<file path="config.mk">
export PLATFORM = ihp-sg13g2
export DESIGN_NAME = seq_shift_add_multiplier
export DESIGN_NICKNAME = d
export VERILOG_FILES = /design/src/rtl/seq_shift_add_multiplier.sv
export SDC_FILE = /design/constraint.sdc
export NUM_CORES = 1
export LEC_CHECK = 0
export ABC_AREA = 1
export BUFFER_PORTS_ARGS = -buffer_cell sg13g2_buf_4
export CAP_MARGIN = 30
export CORE_ASPECT_RATIO = 0.8
export CORE_MARGIN = 20
export CORE_UTILIZATION = 40
export DETAILED_ROUTE_END_ITERATION = 7
export PLACE_DENSITY = 0.72
export SLEW_MARGIN = 5
export SYNTH_ARGS = -nofsm -noshare
export SYNTH_HDL_FRONTEND = slang
export SYNTH_SLANG_ARGS = --single-unit
export TNS_END_PERCENT = 50
</file>
<file path="constraint.sdc">
create_clock -name clk -period 1.4 [get_ports clk]
set_input_delay 0.21 -clock clk [delete_from_list [all_inputs] [get_ports clk]]
set_output_delay 0.21 -clock clk [all_outputs]
set_load 0.01 [all_outputs]
</file>
<file path="src/rtl/seq_shift_add_multiplier.sv">
// Sequential unsigned shift-and-add multiplier: one partial product per clock, start/busy/done handshake.
// Optional macro EARLY_TERM_EN ends the run as soon as the remaining multiplier bits are all zero.
module seq_shift_add_multiplier #(
   parameter int WIDTH = 4
) (
   input  logic               clk,
   input  logic               rst_n,
   input  logic               start,
   input  logic [WIDTH-1:0]   A,
   input  logic [WIDTH-1:0]   B,
   output logic               busy,
   output logic               done,
   output logic [2*WIDTH-1:0] P
);
   // state  | meaning
   // S_IDLE | waiting for start; operands captured on an accepted start
   // S_RUN  | one shift-and-add step per clock
   // S_DONE | one-cycle done pulse; P already holds the product
   localparam int CW = $clog2(WIDTH + 1);

   typedef enum logic [1:0] {S_IDLE, S_RUN, S_DONE} state_t;

   state_t             state_q;
   logic [2*WIDTH-1:0] mcand_q;
   logic [2*WIDTH-1:0] acc_q;
   logic [2*WIDTH-1:0] p_q;
   logic [WIDTH-1:0]   mq_q;
   logic [CW-1:0]      cnt_q;
   logic               busy_q;
   logic               done_q;

   logic [2*WIDTH-1:0] acc_d;
   logic [WIDTH-1:0]   mq_d;
   logic               last_step;

   always_comb begin
      acc_d = mq_q[0] ? (acc_q + mcand_q) : acc_q;
      mq_d  = mq_q >> 1;
`ifdef EARLY_TERM_EN
      last_step = (cnt_q == CW'(WIDTH - 1)) || (mq_d == '0);
`else
      last_step = (cnt_q == CW'(WIDTH - 1));
`endif
   end

   always_ff @(posedge clk or negedge rst_n) begin
      if (!rst_n) begin
         state_q <= S_IDLE;
         mcand_q <= '0;
         acc_q   <= '0;
         p_q     <= '0;
         mq_q    <= '0;
         cnt_q   <= '0;
         busy_q  <= 1'b0;
         done_q  <= 1'b0;
      end else begin
         case (state_q)
            S_IDLE: begin
               done_q <= 1'b0;
               if (start) begin
                  mcand_q <= {{WIDTH{1'b0}}, A};
                  mq_q    <= B;
                  acc_q   <= '0;
                  cnt_q   <= '0;
                  busy_q  <= 1'b1;
                  state_q <= S_RUN;
               end
            end
            S_RUN: begin
               acc_q   <= acc_d;
               mcand_q <= mcand_q << 1;
               mq_q    <= mq_d;
               cnt_q   <= cnt_q + 1'b1;
               if (last_step) begin
                  p_q     <= acc_d;
                  done_q  <= 1'b1;
                  state_q <= S_DONE;
               end
            end
            S_DONE: begin
               done_q  <= 1'b0;
               busy_q  <= 1'b0;
               state_q <= S_IDLE;
            end
            default: begin
               done_q  <= 1'b0;
               busy_q  <= 1'b0;
               state_q <= S_IDLE;
            end
         endcase
      end
   end

   assign busy = busy_q;
   assign done = done_q;
   assign P    = p_q;

endmodule
</file>
==> flow_metrics.tcl <==
set metrics [dict create \
    ys_types 23 \
    arrival_ps 1400 \
    path_clk_slew_ps 40 \
    r2r-end "P[7]" \
    place_inst 217 \
    timing_hold_violations_final 0 \
    crit_required_ps 1510 \
    timing_worst_slew_pin_value_ps 226.8 \
    power_density_nw_per_um2 1087 \
    die_w_um 137.8 \
    drt_iter0_drc 81 \
    io_buffer_count 20 \
    start_kind "flop" \
    coreArea_sq_um 6998 \
    fin_crit_ps 1293 \
    dp_slack_ps 63.08 \
    whs_ps 151.9 \
    vias 1330 \
    synth-seq-cells 35 \
    ir_drop_mv 9.170 \
    placementRows 19 \
    diodes 0 \
    htree_levels 3 \
    clk_latency_ps 230 \
    nNetsFinal 246 \
    r2r_slack_ps 110 \
    worstHoldPathType "in2reg" \
    ys_seq_area_frac 0.5599 \
    yosysWarnings 1 \
    syn_nets 199 \
    startpoint "acc_q[0]" \
    reg2reg_from "acc_q[0]" \
    total_power_uw 3943 \
    grt_pass1_wl_mm 8.445 \
    synth_cells 188 \
    drc_errors 0 \
    criticalPathCategory "reg2reg" \
    wl_per_cell_um 21.75 \
    dieHeight_um 118.3 \
    top_level_ports 21 \
    drv_fanout 0 \
    ant_nets 0 \
    initial_utilization 0.4376 \
    num_tap_cells 0 \
    finalClockSkew_ps 3.871 \
    syn_to_final_growth_pct 18.48 \
    avgSynthCellArea_sq_um 16.29 \
    slew_violations 0 \
    path_max_fanout 3 \
    wl_mm 5.177 \
    die_area_sq_um 16300 \
    setup_violations 0 \
    first_pass_iters 4 \
    clock_sinks 35 \
    worstHoldStart "A[0]" \
    timing.setup.tns_ps 0 \
    status "finished, final reports clean" \
    whs_path_depth 3 \
    cts_buffer_depth 2 \
    post-dp-hpwl_mm 3.886 \
    fin_ws_ps 107.3 \
    netlist_area_sq_um 3063 \
    fmax_ghz 0.7736 \
    cts_root_buf "buf_4" \
    cts_buffers 9 \
    finalNonFillerCells 238 \
    leakagePower_uw 0.2305 \
    maxSlewHeadroom 0.9095 \
    via_per_inst 5.588 \
    place_congestion 0.4938 \
    antenna_found_initial 0 \
    cts_tree "done" \
    grt_overflow 0 \
    grt_pass1_vias 1366 \
    min_to "mcand_q[0]" \
    maxCapViolations 0 \
    track_usage 0.04762 \
    ctsHoldBuffers 0 \
    finalCritPeriodShare 0.9234 \
    reg2regPathDepth 16 \
    worstSetupEndpointType "flop" \
    grt_max_degree 9 \
    layout-drive-gt1-share 0.2017 \
]
[placed cells by master (no fill, tap or decap), drive strengths merged, types with 3 or more instances in the layout]
master,count
buf,50
nor2,10
xor2,5
inv,25
a21o,4
nand3,5
xnor2,5
a21oi,9
o21ai,27
a22oi,3
nand2,50
dfrbpq,35
[synthesized netlist by cell type]
cell type,count,area (sq um)
a21o_1,4,50.80
a21oi_1,9,81.65
a221oi_1,2,29.03
a22oi_1,3,32.55
buf_1,3,21.77
buf_2,1,9.072
buf_4,1,14.52
dfrbpq_1,35,1715
inv_1,20,108.9
mux2_1,1,18.14
nand2_1,40,290.3
nand2_2,10,108.9
nand3_1,5,45.36
nand4_1,1,10.89
nor2_1,8,58.06
nor2_2,2,21.77
nor2b_1,2,18.14
nor3_1,2,18.14
o21ai_1,27,244.9
or2_1,1,9.072
or2_2,1,10.89
xnor2_1,5,72.58
xor2_1,5,72.58
[power by group]
group | switching [uW] | total, uW | internal, uW
Sequential | 183 | 2140 | 1960
Clock | 228 | 474 | 246
Combinational | 751 | 1330 | 579
[stage by stage]
stage               instance area (sq um)    util
floorplan                            3063       -
global placement                     3411  0.4874
detailed placement                   3411  0.4874
CTS                                  3569  0.5100
global route                         3629  0.5185
finish                               3629  0.5185
[worst max path at each step]
stage | end | cells past startpoint
4_1_cts | P[7] | 16
5_1_grt | P[7] | 16
3_5_place_dp | acc_q[7] | 15
2_1_floorplan | acc_q[7] | 16
6_report | P[7] | 16
3_3_place_gp | P[7] | 16
[layer usage]
metal   GRT usage  share of wire  vias to the layer above  routed length, um
Metal3    0.07646           0.45                       16               2321
Metal5          0              0                        -                  0
Metal2     0.1196           0.53                      580               2755
Metal4          0          0.019                        0                100
Metal1          -              -                      734                  -
[worst max-delay path: stages, from the launching register on]
cell      delay (ps)
dfrbpq_2         200
nand2_2           60
o21ai_1          140
nand2_1           90
nand2_2           50
nand2_2           40
nand2_2           40
nand2_2           50
nand2_2           40
nand2_2           50
nand2_2           50
nand2_2           50
nand3_1           60
nand3_1           90
nand2_1           60
nand3_1           80
nand2_1           40
[cell families after synthesis]
group	after synthesis	share of synthesized area
AO/OA/AOI/OAI	45	0.1433
XOR/XNOR	10	0.04740
buffers and inverters	25	0.05036
flip-flops	35	0.5599
multiplexers	1	0.005924
AND/OR/NAND/NOR	72	0.1931
[what timing repair did]
| item | CTS | global route |
|---|---|---|
| resized for setup | 0 | 5 |
| endpoints found under the setup margin | 0 | 2 |
| setup buffers | 0 | 7 |
[layout make-up]
class                      instances  area [sq um]
clock buffer                       9         130.6
clock inverter                     5         27.22
fill                             408          3369
inverter                          20         108.9
multi-input combinational        128          1194
sequential                        35          1724
timing repair buffer              41         444.5
[registers in the layout (all words and copies together) (netlist names)]
| register | count |
|---|---|
| P | 8 |
| done | 1 |
| cnt_q | 3 |
| mq_q | 4 |
| state_q | 2 |
| mcand_q | 8 |
| acc_q | 8 |
| busy | 1 |
No activity file was read; power rests on OpenSTA's default activity.
